==> config.mk <==
export PLATFORM = asap7
export DESIGN_NAME = instr_encoder_loader_flat
export DESIGN_NICKNAME = d
export VERILOG_FILES = /design/src/rtl/instr_encoder_loader_if.sv /design/src/rtl/instr_encoder_loader.sv /design/src/flat_wrapper.sv
export SDC_FILE = /design/constraint.sdc
export NUM_CORES = 1
export LEC_CHECK = 0
export BUFFER_PORTS_ARGS = -buffer_cell BUFx2_ASAP7_75t_R
export CORE_MARGIN = 1
export CORE_UTILIZATION = 30
export CORNER = TC
export CTS_CLUSTER_SIZE = 25
export DETAILED_ROUTE_END_ITERATION = 7
export PLACE_DENSITY = 0.61
export SYNTH_ARGS = -nofsm -noshare
export SYNTH_HDL_FRONTEND = slang
export SYNTH_SLANG_ARGS = --single-unit
==> constraint.sdc <==
# times in ps, capacitances in fF
create_clock -name clk -period 440 [get_ports clk]
set_input_delay 0 -clock clk [delete_from_list [all_inputs] [get_ports clk]]
set_output_delay 0 -clock clk [all_outputs]
set_load 5 [all_outputs]
==> src/rtl/instr_encoder_loader_if.sv <==
// -----------------------------------------------------------------------------
// instr_encoder_loader_if
// Request handshake and instruction-memory write bus for instr_encoder_loader.
//   req_valid / req_ready      : request handshake (producer -> loader)
//   req_class, req_op          : instruction class and per-class operation code
//   req_rd, req_rs1, req_rs2   : register fields
//   req_imm                    : sign-extended immediate / byte offset
//   imem_we, imem_addr, imem_wdata : instruction-memory write port (loader -> memory)
// The master modport is the request producer; the slave modport is the loader.
// -----------------------------------------------------------------------------
interface instr_encoder_loader_if #(
   parameter int AW = 8
);
   logic          req_valid;
   logic          req_ready;
   logic [3:0]    req_class;
   logic [3:0]    req_op;
   logic [4:0]    req_rd;
   logic [4:0]    req_rs1;
   logic [4:0]    req_rs2;
   logic [31:0]   req_imm;
   logic          imem_we;
   logic [AW-1:0] imem_addr;
   logic [31:0]   imem_wdata;

   modport master (
      output req_valid, req_class, req_op, req_rd, req_rs1, req_rs2, req_imm,
      input  req_ready, imem_we, imem_addr, imem_wdata
   );

   modport slave (
      input  req_valid, req_class, req_op, req_rd, req_rs1, req_rs2, req_imm,
      output req_ready, imem_we, imem_addr, imem_wdata
   );
endinterface

==> src/rtl/instr_encoder_loader.sv <==
// -----------------------------------------------------------------------------
// instr_encoder_loader
// Packs one decoded instruction description per handshake into an RV32I word
// and writes it to consecutive instruction-memory words starting at BASE.
// Loading finishes after a SYSTEM instruction is written or when the last
// memory word has been written (overflow, flagged in err).
//   clk, rst_n : clock (rising edge), asynchronous active-low reset
//   start      : one-cycle pulse, arms the loader and clears pointer/count/flags
//   bus        : request handshake + instruction-memory write port (slave)
//   done       : load finished, held until the next start
//   err        : sticky error (illegal request or overflow)
//   count      : words written since start
// -----------------------------------------------------------------------------
module instr_encoder_loader #(
   parameter int AW   = 8,
   parameter int BASE = 0
) (
   input  logic                        clk,
   input  logic                        rst_n,
   input  logic                        start,
   instr_encoder_loader_if.slave       bus,
   output logic                        done,
   output logic                        err,
   output logic [AW:0]                 count
);
   localparam logic [AW-1:0] L_BASE = AW'(BASE);

   localparam logic [3:0] CLS_ALUREG = 4'd0;
   localparam logic [3:0] CLS_ALUIMM = 4'd1;
   localparam logic [3:0] CLS_LOAD   = 4'd2;
   localparam logic [3:0] CLS_STORE  = 4'd3;
   localparam logic [3:0] CLS_BRANCH = 4'd4;
   localparam logic [3:0] CLS_JAL    = 4'd5;
   localparam logic [3:0] CLS_JALR   = 4'd6;
   localparam logic [3:0] CLS_LUI    = 4'd7;
   localparam logic [3:0] CLS_AUIPC  = 4'd8;
   localparam logic [3:0] CLS_SYSTEM = 4'd9;

   typedef enum logic [1:0] {ST_IDLE, ST_ACCEPT, ST_WRITE, ST_DONE} state_e;

   state_e        r_state;
   logic [AW-1:0] r_ptr;
   logic [AW:0]   r_count;
   logic          r_req_ready;
   logic          r_imem_we;
   logic [AW-1:0] r_imem_addr;
   logic [31:0]   r_imem_wdata;
   logic          r_done;
   logic          r_err;
   logic          r_is_sys;

   logic [2:0]    w_alu_f3;
   logic          w_alu_alt;
   logic          w_alu_ok;
   logic [2:0]    w_f3;
   logic          w_legal;
   logic [31:0]   w_word;

   // Internal alu_control code -> funct3; alt selects funct7=0100000 (sub/sra).
   // NOTE: every always_comb output gets a default first so no path can
   // leave it unassigned and infer a latch.
   always_comb begin
      w_alu_ok  = 1'b1;
      w_alu_f3  = 3'b000;
      w_alu_alt = 1'b0;
      case (bus.req_op)
         4'b0010: w_alu_f3 = 3'b000;                      // add
         4'b0101: begin w_alu_f3 = 3'b000; w_alu_alt = 1'b1; end // sub
         4'b0011: w_alu_f3 = 3'b001;                      // sll
         4'b0110: w_alu_f3 = 3'b010;                      // slt
         4'b0111: w_alu_f3 = 3'b011;                      // sltu
         4'b0100: w_alu_f3 = 3'b100;                      // xor
         4'b1000: w_alu_f3 = 3'b101;                      // srl
         4'b1001: begin w_alu_f3 = 3'b101; w_alu_alt = 1'b1; end // sra
         4'b0001: w_alu_f3 = 3'b110;                      // or
         4'b0000: w_alu_f3 = 3'b111;                      // and
         default: w_alu_ok = 1'b0;
      endcase
   end

   // Field packing for the request currently on the bus.
   always_comb begin
      w_legal = 1'b1;
      w_f3    = 3'b000;
      w_word  = 32'h0000_0000;
      case (bus.req_class)
         CLS_ALUREG: begin
            w_legal = w_alu_ok;
            w_word  = {1'b0, w_alu_alt, 5'b0, bus.req_rs2, bus.req_rs1, w_alu_f3,
                       bus.req_rd, 7'b0110011};
         end
         CLS_ALUIMM: begin
            w_legal = w_alu_ok && (bus.req_op != 4'b0101);
            // Shifts carry only a 5-bit shamt; the upper immediate bits become funct7.
            if (w_alu_f3 == 3'b001 || w_alu_f3 == 3'b101)
               w_word = {1'b0, w_alu_alt, 5'b0, bus.req_imm[4:0], bus.req_rs1, w_alu_f3,
                         bus.req_rd, 7'b0010011};
            else
               w_word = {bus.req_imm[11:0], bus.req_rs1, w_alu_f3, bus.req_rd, 7'b0010011};
         end
         CLS_LOAD: begin
            case (bus.req_op)
               4'b0010: w_f3 = 3'b000;   // lb
               4'b0100: w_f3 = 3'b001;   // lh
               4'b0101: w_f3 = 3'b010;   // lw
               4'b0000: w_f3 = 3'b100;   // lbu
               4'b0001: w_f3 = 3'b101;   // lhu
               default: w_legal = 1'b0;
            endcase
            w_word = {bus.req_imm[11:0], bus.req_rs1, w_f3, bus.req_rd, 7'b0000011};
         end
         CLS_STORE: begin
            if (bus.req_op <= 4'b0010) w_f3 = bus.req_op[2:0];
            else                       w_legal = 1'b0;
            w_word = {bus.req_imm[11:5], bus.req_rs2, bus.req_rs1, w_f3,
                      bus.req_imm[4:0], 7'b0100011};
         end
         CLS_BRANCH: begin
            case (bus.req_op)
               4'b0000: w_f3 = 3'b000;   // beq
               4'b0001: w_f3 = 3'b001;   // bne
               4'b0011: w_f3 = 3'b100;   // blt
               4'b0010: w_f3 = 3'b101;   // bge
               4'b0100: w_f3 = 3'b110;   // bltu
               4'b0101: w_f3 = 3'b111;   // bgeu
               default: w_legal = 1'b0;
            endcase
            // Branch targets are halfword aligned; an odd offset cannot be encoded.
            if (bus.req_imm[0]) w_legal = 1'b0;
            w_word = {bus.req_imm[12], bus.req_imm[10:5], bus.req_rs2, bus.req_rs1, w_f3,
                      bus.req_imm[4:1], bus.req_imm[11], 7'b1100011};
         end
         CLS_JAL: begin
            w_legal = ~bus.req_imm[0];
            w_word  = {bus.req_imm[20], bus.req_imm[10:1], bus.req_imm[11],
                       bus.req_imm[19:12], bus.req_rd, 7'b1101111};
         end
         CLS_JALR:   w_word = {bus.req_imm[11:0], bus.req_rs1, 3'b000, bus.req_rd, 7'b1100111};
         CLS_LUI:    w_word = {bus.req_imm[31:12], bus.req_rd, 7'b0110111};
         CLS_AUIPC:  w_word = {bus.req_imm[31:12], bus.req_rd, 7'b0010111};
         CLS_SYSTEM: w_word = 32'h0000_0073;
         default:    w_legal = 1'b0;
      endcase
   end

   // Loader FSM with all outputs registered.
   // NOTE: sequential state uses non-blocking assignments so every register
   // samples pre-edge values regardless of statement order.
   always_ff @(posedge clk or negedge rst_n) begin
      if (!rst_n) begin
         r_state      <= ST_IDLE;
         r_ptr        <= L_BASE;
         r_count      <= '0;
         r_req_ready  <= 1'b0;
         r_imem_we    <= 1'b0;
         r_imem_addr  <= L_BASE;
         r_imem_wdata <= 32'h0000_0000;
         r_done       <= 1'b0;
         r_err        <= 1'b0;
         r_is_sys     <= 1'b0;
      end else begin
         case (r_state)
            ST_IDLE, ST_DONE: begin
               if (start) begin
                  r_state     <= ST_ACCEPT;
                  r_req_ready <= 1'b1;
                  r_ptr       <= L_BASE;
                  r_count     <= '0;
                  r_done      <= 1'b0;
                  r_err       <= 1'b0;
               end
            end
            ST_ACCEPT: begin
               // start takes priority: a request presented in the same cycle stays pending.
               if (start) begin
                  r_ptr   <= L_BASE;
                  r_count <= '0;
                  r_err   <= 1'b0;
               end else if (bus.req_valid) begin
                  if (w_legal) begin
                     r_state      <= ST_WRITE;
                     r_req_ready  <= 1'b0;
                     r_imem_we    <= 1'b1;
                     r_imem_addr  <= r_ptr;
                     r_imem_wdata <= w_word;
                     r_is_sys     <= (bus.req_class == CLS_SYSTEM);
                  end else begin
                     r_err <= 1'b1;        // illegal request is consumed without a write
                  end
               end
            end
            ST_WRITE: begin
               r_imem_we <= 1'b0;
               r_ptr     <= r_ptr + 1'b1;
               r_count   <= r_count + 1'b1;
               if (r_is_sys) begin
                  r_state <= ST_DONE;
                  r_done  <= 1'b1;
               end else if (&r_ptr) begin
                  r_state <= ST_DONE;      // last word written without SYSTEM: overflow
                  r_done  <= 1'b1;
                  r_err   <= 1'b1;
               end else begin
                  r_state     <= ST_ACCEPT;
                  r_req_ready <= 1'b1;
               end
            end
            default: r_state <= ST_IDLE;
         endcase
      end
   end

   assign bus.req_ready  = r_req_ready;
   assign bus.imem_we    = r_imem_we;
   assign bus.imem_addr  = r_imem_addr;
   assign bus.imem_wdata = r_imem_wdata;
   assign done           = r_done;
   assign err            = r_err;
   assign count          = r_count;
endmodule

==> src/flat_wrapper.sv <==
// flat-port wrapper written by rule: the top's interface ports become plain ports
module instr_encoder_loader_flat 
#(
   parameter int AW   = 8,
   parameter int BASE = 0
)
  (clk, rst_n, start, done, err, count, bus_req_valid, bus_req_class, bus_req_op, bus_req_rd, bus_req_rs1, bus_req_rs2, bus_req_imm, bus_req_ready, bus_imem_we, bus_imem_addr, bus_imem_wdata);
  instr_encoder_loader_if #(.AW(AW)) bus_i ();
  input  logic clk;
  input  logic rst_n;
  input  logic start;
  output logic done;
  output logic err;
  output logic [AW:0] count;
  input wire logic [$bits(bus_i.req_valid)-1:0] bus_req_valid;
  input wire logic [$bits(bus_i.req_class)-1:0] bus_req_class;
  input wire logic [$bits(bus_i.req_op)-1:0] bus_req_op;
  input wire logic [$bits(bus_i.req_rd)-1:0] bus_req_rd;
  input wire logic [$bits(bus_i.req_rs1)-1:0] bus_req_rs1;
  input wire logic [$bits(bus_i.req_rs2)-1:0] bus_req_rs2;
  input wire logic [$bits(bus_i.req_imm)-1:0] bus_req_imm;
  output wire logic [$bits(bus_i.req_ready)-1:0] bus_req_ready;
  output wire logic [$bits(bus_i.imem_we)-1:0] bus_imem_we;
  output wire logic [$bits(bus_i.imem_addr)-1:0] bus_imem_addr;
  output wire logic [$bits(bus_i.imem_wdata)-1:0] bus_imem_wdata;
  assign bus_i.req_valid = bus_req_valid;
  assign bus_i.req_class = bus_req_class;
  assign bus_i.req_op = bus_req_op;
  assign bus_i.req_rd = bus_req_rd;
  assign bus_i.req_rs1 = bus_req_rs1;
  assign bus_i.req_rs2 = bus_req_rs2;
  assign bus_i.req_imm = bus_req_imm;
  assign bus_req_ready = bus_i.req_ready;
  assign bus_imem_we = bus_i.imem_we;
  assign bus_imem_addr = bus_i.imem_addr;
  assign bus_imem_wdata = bus_i.imem_wdata;
  instr_encoder_loader #(.AW(AW), .BASE(BASE)) u_core (.clk(clk), .rst_n(rst_n), .start(start), .bus(bus_i), .done(done), .err(err), .count(count));
endmodule
# Word level (Yosys, flattened, before mapping)
# Cells that the tools add are included.
# word_totals
inputBits	59
ff_bits	64
out_inout_bits	53
# op_classes
n_eq_ne	35
n_lt_le_gt_ge	1
n_mux	44
n_bitwise	2
reduce_logical	22
add_sub_neg	2
# ops
op	n
$pmux 32 s10	1
$eq 4x3->1 const B	8
$mux 32	1
$mux 1	22
$pmux 3 s7	1
$pmux 9 s2	1
$eq 4x2->1 const B	4
$eq 4x4->1 const B	4
$pmux 8 s2	1
$pmux 3 s5	1
$mux 2	6
$pmux 3 s4	1
$reduce_and 4->1	3
$ne 2x2->1 const B	5
$reduce_or 10->1	1
$add 9x1->9 const B	1
$mux 9	1
$add 8x1->8 const B	1
$eq 4x1->1 const B	2
$logic_not 4->1	2
$mux 8	1
$reduce_and 8->1	1
$pmux 1 s7	1
$ne 2x1->1 const B	3
other kinds (25)	33

# Logic depth before layout (Yosys ltp)
# Gate-level depths: netlist (run 1).
# logic_depth
depth_word	9
mapped_depth	9
mapped_depth_nobuf	6

# Worst setup path after synthesis (run 1)
# No wires, ideal clock.
# synth_timing
path_type	reg2reg
startpoint	reg u_core.r_ptr[1]
endpoint	reg u_core.r_state[1]
arrival_ps	281.2
setup_time_ps	20.0
synth_period_minus_slack_ps	301.2
slack_ps	138.8
n_path_buf	0
stages_incl_launch_ff	7
required_time_ps	420.0
cell_sequence	DFFASRHQNx1 -> OR4x1 -> OR2x2 -> OR4x1 -> AO21x1 -> NAND3x1 -> OA211x2
# synth_between
elab_chain_len	4
# synth_lines
item	line	text
from (decl)	instr_encoder_loader.sv:42	logic [AW-1:0] r_ptr;
from (signal assigned)	instr_encoder_loader.sv:194	r_ptr <= r_ptr + 1'b1;
$reduce_and 8->1	instr_encoder_loader.sv:199	end else if (&r_ptr) begin
$mux 2	instr_encoder_loader.sv:199	
$mux 2	instr_encoder_loader.sv:196	if (r_is_sys) begin
$pmux 2 s3	instr_encoder_loader.sv:162	case (r_state)
to (signal assigned)	instr_encoder_loader.sv:165	r_state <= ST_ACCEPT;
to (signal assigned)	instr_encoder_loader.sv:197	r_state <= ST_DONE;
to (signal assigned)	instr_encoder_loader.sv:200	r_state <= ST_DONE;
to (decl)	instr_encoder_loader.sv:41	state_e r_state;
# No other way between the ends.
# A chain may end at the register's enable or synchronous reset.

# Final worst setup path (run 1)
# layout_timing
startpoint	reg u_core.r_state[0]
endpoint	reg u_core.r_imem_wdata[28] (netlist: u_core.bus.imem_wdata[28])
# layout_between
elab_chain_len	2
# layout_lines
item	line	text
from (signal assigned)	instr_encoder_loader.sv:151	r_state <= ST_IDLE;
from (signal assigned)	instr_encoder_loader.sv:165	
from (signal assigned)	instr_encoder_loader.sv:181	r_state <= ST_WRITE;
$eq 2x1->1	instr_encoder_loader.sv:162	
$reduce_and 4->1 (no line)	n/a	
to (signal assigned)	instr_encoder_loader.sv:185	r_imem_wdata <= w_word;
to (decl)	instr_encoder_loader.sv:47	logic [31:0] r_imem_wdata;
# No other way between the ends.

==> run metrics, run 1 <==
count leader, synth INVx1; Core Area 185.2 um^2; Compound-Gate Fraction of Synth Area 0.3159; setup TNS 0 ps; Req. time, crit path ~490 ps; fill count 972; FMAX 2984 MHz; Die Wd 15.76 um; Ys Warns 1; Gate Count Post-Synth 430; first-pass GRT wire length 2.260 mm; Post-synth ARST share 1.000; Root Driver BUFx4; TritonCTS Buffers 9; 1st-iter DRT viols 145; Final Non-Filler Cells 791; DRC Markers 0; Final min period between 300 and 400 ps; cells on worst reg2reg path 8; area share of fa/ha/maj cells after synthesis 0; crit-path max cell delay 77 ps; share of layout cells above drive strength 1 0.4342; GP Congestion ~0.54; Inst Count DP 678; WP data arrival 381 ps; Ports between 100 and 150; reg2reg start u_core.r_state[0]; H-Tree Depth 3; clk_skew 3.913 ps; CP Launch Type flip-flop; fin nets 745; Routed WL per cell 1.759 um; min-delay worst type in2async; n_diodes 0; Port-buffer cells 111; Cell Area, Synth 56.82 um^2; Reg clk slew, reported paths about 23 ps; pin count of the biggest net entering global routing 44; Slew Limit Fails 0; Clock Sinks 63; period utilization 0.7617; register area share after synthesis 0.4203; Setup Buffers After CTS 0; endpoints failing setup 0; Overflow after GRT 0; total wire length 1.391 mm; distinct cell type count after synthesis 32; cells along the critical path INVx1 -> NAND2x1 -> NOR2x1 -> AND2x2 -> BUFx3 -> AO21x1 -> OA21x2 -> BUFx2; Leak 55.49 nW; status complete, no violations; clk buf depth 2; cell taking the most area after synthesis DFFASRHQNx1; RSZ-0062 raised after global routing false; CP Max Fanout 42; reg-to-reg endpoint u_core.bus.imem_wdata[28]; vias per cell about 6.3; endpoints failing hold 0; predominant post-synthesis flop cell DFFASRHQNx1; Synth top area share 0.4203; Slew headroom 0.4341; most common library cells after synthesis INVx1 (69), AO21x1 (67), DFFASRHQNx1 (63), OA21x2 (38), AND3x1 (30); 1st-pass router iterations 3; number of global-route vias before repair between 4000 and 5000; Worst VDD drop 2.498 mV; Slew @ Worst Pin between 150 and 200 ps; largest family of logic cells by synthesized area compound AO/OA/AOI/OAI gates; XOR/XNOR share of the synthesized area 0; Worst Setup End Kind flip-flop; CP Class reg2reg; #FFs+latches synth 63; top post-synthesis cells by area DFFASRHQNx1 (42%), AO21x1 (10%), OA21x2 (6.8%); Die Area 248.4 um^2; Syn Area/Cell between 0.1 and 0.15 um^2; CP max stage cell DFFASRHQNx1; MaxCap Viol Count 0; pwr/cell area 10400 nW/um^2; Starting Density 0.3068; Die H approximately 16 um; Area Growth Syn to Fin 35.21%; simple-gate share of the synthesized area 0.1578; Total GRT Usage 0.07020; final core occ 0.4149; vias post-DR 5006; row count 50; clock latency on the worst-skew pair 63 ps; R2R Setup Slk 105 ps; Antenna Violating Nets Remaining 0; Post-DP HPWL around 1.0 mm; TritonCTS clock tree built
flip-flops by register name, indices dropped and copies added, names as in the netlist:
name,flops
u_core.r_is_sys,1
u_core.r_ptr,8
u_core.bus.imem_addr,8
u_core.bus.imem_wdata,31
u_core.r_state,2
u_core.done,1
u_core.bus.imem_we,1
u_core.bus.req_ready,1
u_core.count,9
u_core.err,1
metrics by stage:
step / cell area, um^2 / hold WS [ps] / setup slack (ps) / total power [W]
after floorplan: 59.53 / -21.16 / 138.8 / 0.0005591
after global placement: 68.10 / 39.15 / 121.0 / 0.0006543
after detailed placement: 68.10 / 39.57 / 116.4 / 0.0006561
after CTS: 76.24 / 0.2874 / 108.5 / 0.0008048
after global routing: 76.82 / 0.2485 / 87.95 / 0.0008327
final: 76.82 / 3.208 / 104.9 / 0.0007992
worst max-delay path by stage:
stage | from | cells past startpoint | to | slack [ps]
floorplan | u_core.r_ptr[1] | 6 | u_core.r_state[1] | 139
global placement | u_core.r_ptr[0] | 6 | u_core.r_state[1] | 121
detailed placement | bus_req_class[0] | 8 | u_core.bus.imem_wdata[3] | 116
CTS | u_core.r_state[0] | 8 | u_core.bus.imem_wdata[27] | 108
global route | u_core.r_state[0] | 8 | u_core.bus.imem_wdata[28] | 88
finish | u_core.r_state[0] | 8 | u_core.bus.imem_wdata[28] | 105
critical path, delay by kind of cell, from the launching register on:
family / cells / cell delay (ps)
AO/OA/AOI/OAI: 2 / 55
buffers and inverters: 3 / 102
flip-flops: 1 / 77
AND/OR/NAND/NOR: 3 / 75
logic make-up after synthesis:
kind of cell    Yosys count
other cells               1
buf+inv                 100
compound gates          168
flops                    63
simple gates             98
area by class of cell:
cell class	instances	area [um^2]	area share
inverters	71	3.135	0.04080
clock inverters	6	0.5249	0.006832
tie cells	63	2.756	0.03587
repair buffers	212	15.57	0.2027
multi-input cells	266	26.91	0.3504
clock buffers	10	1.123	0.01461
flip-flops and latches	63	23.88	0.3109
well taps	100	2.916	0.03796
power breakdown:
part	total, W	leakage, nW	internal, W	switching (W)
Combinational	0.000410	42.8	0.000177	0.000232
Sequential	0.000268	10.7	0.000236	0.0000324
Clock	0.000121	2.00	0.0000530	0.0000684
Total	0.000799	55.5	0.000466	0.000333
layer usage:
metal	up-vias	GRT usage	wire [um]
M2	2670	0.1497	523
M5	0	0.02008	54
M6	0	0	0
M4	66	0.03034	131
M7	-	0	0
M1	1940	-	-
M3	330	0.1421	681
placed cells by master (no fill, tap or decap), types with 6 or more instances in the layout:
cell / netlist / routed
BUFx2: 13 / 208
INVx1: 69 / 69
AO21x1: 67 / 67
DFFASRHQNx1: 63 / 63
TIEHIx1: 1 / 63
OA21x2: 38 / 38
AND3x1: 30 / 30
AOI21x1: 16 / 16
AND2x2: 11 / 11
NAND2x1: 10 / 10
NOR2x1: 10 / 10
OR3x1: 10 / 10
OAI21x1: 10 / 10
AO22x1: 10 / 10
OR2x2: 9 / 9
BUFx4: 0 / 9
OR4x1: 8 / 8
AOI22x1: 7 / 7
AND4x1: 6 / 6
AO222x2: 6 / 6
timing repair:
action / in CTS / in global routing
hold endpoints to repair: 71 / 6
gates resized for setup: 0 / 0
hold buffers: 89 / 8
Power figures use the tool's default switching activity.
==> inputs of run 2 (changes only) <==
--- a/config.mk
+++ b/config.mk
@@ -11,7 +11,7 @@
 export CORNER = TC
 export CTS_CLUSTER_SIZE = 25
 export DETAILED_ROUTE_END_ITERATION = 7
-export PLACE_DENSITY = 0.61
+export PLACE_DENSITY = 0.63
 export SYNTH_ARGS = -nofsm -noshare
 export SYNTH_HDL_FRONTEND = slang
 export SYNTH_SLANG_ARGS = --single-unit
==> constraint.sdc (replaced) <==
# times in ps, capacitances in fF
create_clock -name clk -period 295 [get_ports clk]
set_input_delay 0 -clock clk [delete_from_list [all_inputs] [get_ports clk]]
set_output_delay 0 -clock clk [all_outputs]
set_load 5 [all_outputs]
==> run metrics, run 2 (same netlist as run 1, synthesis figures left out) <==
Overflow after GRT 0 (unchanged); vias per cell 6.187 (-2.2%); share of layout cells above drive strength 1 0.4508 (+0.01669); Slew Limit Fails 0 (unchanged); endpoints failing setup 0 (unchanged); FMAX 3537 MHz (+19%); Total GRT Usage 0.07317 (+0.002978); Clock Sinks 63 (unchanged); Core Area 185.2 um^2 (unchanged); Antenna Violating Nets Remaining 0 (unchanged); Worst VDD drop 3.610 mV (+44%); pin count of the biggest net entering global routing 31 (-30%); TritonCTS Buffers 9 (unchanged); Slew headroom 0.6895 (+0.2554); row count 50 (unchanged); Leak 59.17 nW (+6.6%); Slew @ Worst Pin 99.36 ps (-81.72 ps); Req. time, crit path 353 ps (-133 ps); Port-buffer cells 111 (unchanged); pwr/cell area 15510 nW/um^2 (+49%); TritonCTS clock tree built; Die Wd 15.76 um (unchanged); Worst Setup End Kind flip-flop; M3 GRT Util 0.1499 (+0.007846); Die H 15.76 um (unchanged); final core occ 0.4257 (+0.01079); 1st-iter DRT viols 136 (-6.2%); M2 Usage GRT 0.1545 (+0.004743); RSZ-0062 raised after global routing false; CP Class reg2reg; worst slack, placed 15.40 ps (-101.0 ps); Ports 112 (unchanged); vias post-DR 5024 (+0.36%); n_diodes 0 (unchanged); first-pass GRT wire length 2.339 mm (+3.5%); status complete, no violations; most common cell after layout, fill and taps aside BUFx2; Die Area 248.4 um^2 (unchanged); Root Driver BUFx4; clock latency on the worst-skew pair 64 ps (about the same); H-Tree Depth 3 (unchanged); 1st-pass router iterations 4 (+1); number of flip-flops in the largest register 31 (unchanged); WP data arrival 341 ps (-40 ps); Final min period 282.7 ps (-52.44 ps); Reg clk slew, reported paths 22 ps (about the same); fin nets 766 (+2.8%); setup TNS 0 ps (unchanged); CP Launch Type flip-flop; Post-DP HPWL 1.086 mm (+5.0%); endpoints failing hold 0 (unchanged); DRC Markers 0 (unchanged); post-route setup slack 12.29 ps (-92.56 ps); number of global-route vias before repair 4973 (+5.0%); GP Congestion 0.5417 (-0.26%); period utilization 0.9583 (+0.1966); highest-count cells in the layout ignoring fill and taps BUFx2 (207), INVx1 (69), AO21x1 (67); MaxCap Viol Count 0 (unchanged); Starting Density 0.3068 (unchanged); CP Max Fanout 4 (-90%); min-delay worst type in2reg; Routed WL per cell 1.787 um (+1.6%); clk buf depth 2 (unchanged); total wire length 1.451 mm (+4.3%); gr busiest metal M2; M4 Track Usage GR 0.03161 (+0.001277); clk_skew 4.743 ps (+0.8300 ps); Area Growth Syn to Fin 38.72%
run 2: changes by cell type in the layout (fill, tap and decap cells not counted), sizes merged:
cell and delta:
INV -2, BUF +23
run 2: report_power, final:
part	leakage [nW]	internal [W]	total [W]	switching, W
clock	2.22	0.0000974	0.000195	0.0000980
sequential	10.7	0.000352	0.000397	0.0000450
combinational	46.3	0.000275	0.000630	0.000355
run 2: routing by layer:
metal / vias to the layer above / wire length (um)
M1: 1982 / -
M2: 2697 / 539
M3: 282 / 723
M4: 63 / 135
M5: 0 / 52
M6: 0 / 0
M7: - / 0
run 2: per-stage QoR:
stage | cells | hold WS [ps] | power (W) | cell area (um^2)
2_1_floorplan | 492 | -21.16 | 0.0008339 | 59.53
3_3_place_gp | 700 | 18.90 | 0.0009888 | 70.03
3_5_place_dp | 700 | 18.84 | 0.0009940 | 70.03
4_1_cts | 806 | 0.1919 | 0.001230 | 78.38
5_1_grt | 812 | 0.4608 | 0.001268 | 78.82
6_report | 812 | 2.940 | 0.001222 | 78.82
run 2: critical path: stages, from the launching register on:
cell         delay [ps]
DFFASRHQNx1          72
OR3x1                42
OR2x2                32
OR3x1                39
OR4x1                48
AND3x1               22
AO21x1               22
run 2: area by class of cell:
cell class              count  area (um^2)
fillers                   948        106.3
well taps                 100        2.916
repair buffers            233        17.42
multi-input cells         266        26.91
tie cells                  63        2.756
clock buffers              12        1.473
inverters                  71        3.135
clock inverters             4       0.3208
flip-flops and latches     63        23.88
run 2: repair_timing:
action / 4_1_cts / 5_1_grt
hold buffers: 90 / 6
setup buffers: 0 / 0
gates resized for setup: 0 / 0
endpoints found under the hold margin: 55 / 4
run 2: final timing paths:
kind	startpoint	to	slack, ps	cells after the start
max in group asynchronous	rst_n	u_core.bus.imem_wdata[4]	249	5
max	u_core.count[1]	u_core.count[8]	12	6
min	bus_req_op[3]	u_core.bus.imem_wdata[14]	3	4
min in group asynchronous	rst_n	u_core.r_ptr[5]	5	5
min reg2reg	u_core.done	u_core.done	56	1
max reg2reg	u_core.count[1]	u_core.count[8]	12	6
==> inputs of run 3 (changes only) <==
--- a/config.mk
+++ b/config.mk
@@ -6,6 +6,7 @@
 export NUM_CORES = 1
 export LEC_CHECK = 0
 export BUFFER_PORTS_ARGS = -buffer_cell BUFx2_ASAP7_75t_R
+export CORE_ASPECT_RATIO = 1.1
 export CORE_MARGIN = 1
 export CORE_UTILIZATION = 30
 export CORNER = TC
==> run metrics, run 3 (same netlist as run 1, synthesis figures left out) <==
1st-pass router iterations 2 (-2); CP max stage cell DFFASRHQNx1; CP Max Fanout 4 (unchanged); Slew headroom 0.6278 (-0.06169); fin nets 764 (-0.26%); DRC Markers 0 (unchanged); sequential cell area 23.88 um^2 (unchanged); number of flip-flops in the largest register 31 (unchanged); Multi-input gate area 26.91 um^2 (unchanged); Leak 59.60 nW (+0.73%); CP Launch Type flip-flop; total wire length 1.485 mm (+2.3%); TritonCTS Buffers 9 (unchanged); RSZ-0062 raised after global routing false; WP data arrival 329 ps (-12 ps); Worst Setup End Kind flip-flop; TritonCTS clock tree built; crit-path max cell delay 72 ps (about the same); MaxCap Viol Count 0 (unchanged); row count 53 (+6.0%); FMAX 3529 MHz (-0.24%); Routed WL per cell 1.822 um (+2.0%); endpoints failing hold 0 (unchanged); CP Class reg2reg; cells along the critical path OR3x1 -> OR2x2 -> OR3x1 -> OR4x1 -> INVx1 -> AO21x1; vias post-DR 5136 (+2.2%); Root Driver BUFx4; share of layout cells above drive strength 1 0.4485 (-0.002324); clock latency on the worst-skew pair 62 ps (-2 ps); Overflow after GRT 0 (unchanged); Area Growth Syn to Fin 39.21%; n_diodes 0 (unchanged); H-Tree Depth 3 (unchanged); clk buf depth 2 (unchanged); min-delay worst type in2reg; Port-buffer cells 111 (unchanged); setup TNS 0 ps (unchanged); status complete, no violations; pin count of the biggest net entering global routing 64 (+110%); hold_buf cts 88 (-2.2%); Ports 112 (unchanged); pwr/cell area 15380 nW/um^2 (-0.82%); crit-path most repeated cell OR3x1; Setup Buffers After CTS 0 (unchanged); GP Congestion 0.5616 (+3.7%); Total GRT Usage 0.07432 (+0.001150); period utilization 0.9606 (+0.002265); placed instance area 70.44 um^2 (+0.58%); Post-DP HPWL 1.097 mm (+1.1%); Die Wd 15.12 um (-4.1%); Antenna Violating Nets Remaining 0 (unchanged); finished layout cell area 79.10 um^2 (+0.35%); Slew Limit Fails 0 (unchanged); Die H 16.43 um (+4.3%); Req. time, crit path 341 ps (-13 ps); number of global-route vias before repair 4959 (-0.28%); Clock Sinks 63 (unchanged); first-pass GRT wire length 2.371 mm (+1.4%); fill count 951 (+0.32%); vias per cell 6.302 (+1.9%); Die Area 248.5 um^2 (about the same); Starting Density 0.3038 (-0.003014); Final min period 283.4 ps (+0.6682 ps); 1st-iter DRT viols 100 (-26%); highest-count cells in the layout ignoring fill and taps BUFx2 (205), INVx1 (69), AO21x1 (67); clk_skew 4.247 ps (-0.4958 ps); endpoints failing setup 0 (unchanged); Slew @ Worst Pin 119.1 ps (+19.74 ps); Worst VDD drop 3.439 mV (-4.7%); most common cell after layout, fill and taps aside BUFx2; Fin Hold WS 2.665 ps (-0.2745 ps); Core Area 187.0 um^2 (+0.99%); Reg clk slew, reported paths 21 ps (about the same)
[run 3: worst max-delay path, delay by kind of cell, from the launching register on]
kind / cells / cell delay [ps]
simple gates: 4 / 162
buf+inv: 1 / 12
flops: 1 / 72
compound gates: 1 / 20
[run 3: area by class of cell]
class / count / share of cell area
Tie cell: 63 / 0.03484
Inverter: 71 / 0.03963
Sequential cell: 63 / 0.3019
Timing Repair Buffer: 231 / 0.2227
Clock inverter: 2 / 0.002028
Tap cell: 106 / 0.03908
Clock buffer: 13 / 0.01954
Multi-Input combinational cell: 266 / 0.3403
[run 3: through the flow]
| stage | utilization | instances | worst slack (ps) | power, W |
|---|---|---|---|---|
| floorplan | - | 492 | -4.928 | 0.0008339 |
| global placement | 0.3767 | 706 | 14.08 | 0.0009905 |
| detailed placement | 0.3767 | 706 | 11.45 | 0.0009944 |
| CTS | 0.4206 | 809 | 11.33 | 0.001223 |
| global route | 0.4230 | 815 | 3.626 | 0.001262 |
| finish | 0.4230 | 815 | 11.62 | 0.001217 |
[run 3: path summary, 6_finish.rpt]
| kind | slack (ps) | to | depth (start not counted) | start |
|---|---|---|---|---|
| max | 12 | u_core.count[8] | 6 | u_core.count[1] |
| min | 3 | u_core.bus.imem_wdata[21] | 4 | bus_req_rs2[1] |
| max reg2reg | 12 | u_core.count[8] | 6 | u_core.count[1] |
| min reg2reg | 57 | u_core.done | 1 | u_core.done |
| max in group asynchronous | 234 | u_core.bus.imem_wdata[12] | 6 | rst_n |
| min in group asynchronous | 18 | u_core.bus.imem_wdata[1] | 6 | rst_n |
[run 3: layer usage]
| layer | GRT usage | part of all wire | vias up | routed length, um |
|---|---|---|---|---|
| M5 | 0.02606 | 0.049 | 0 | 73 |
| M4 | 0.02220 | 0.082 | 78 | 122 |
| M6 | 0 | 0 | 0 | 0 |
| M3 | 0.1572 | 0.51 | 300 | 753 |
| M7 | 0 | 0 | - | 0 |
| M2 | 0.1560 | 0.36 | 2781 | 536 |
| M1 | - | - | 1977 | - |
[run 3: power breakdown]
| part | switching (W) | total (W) | internal [W] |
|---|---|---|---|
| clock network | 0.0000899 | 0.000187 | 0.0000975 |
| logic | 0.000356 | 0.000633 | 0.000277 |
| registers | 0.0000447 | 0.000397 | 0.000352 |
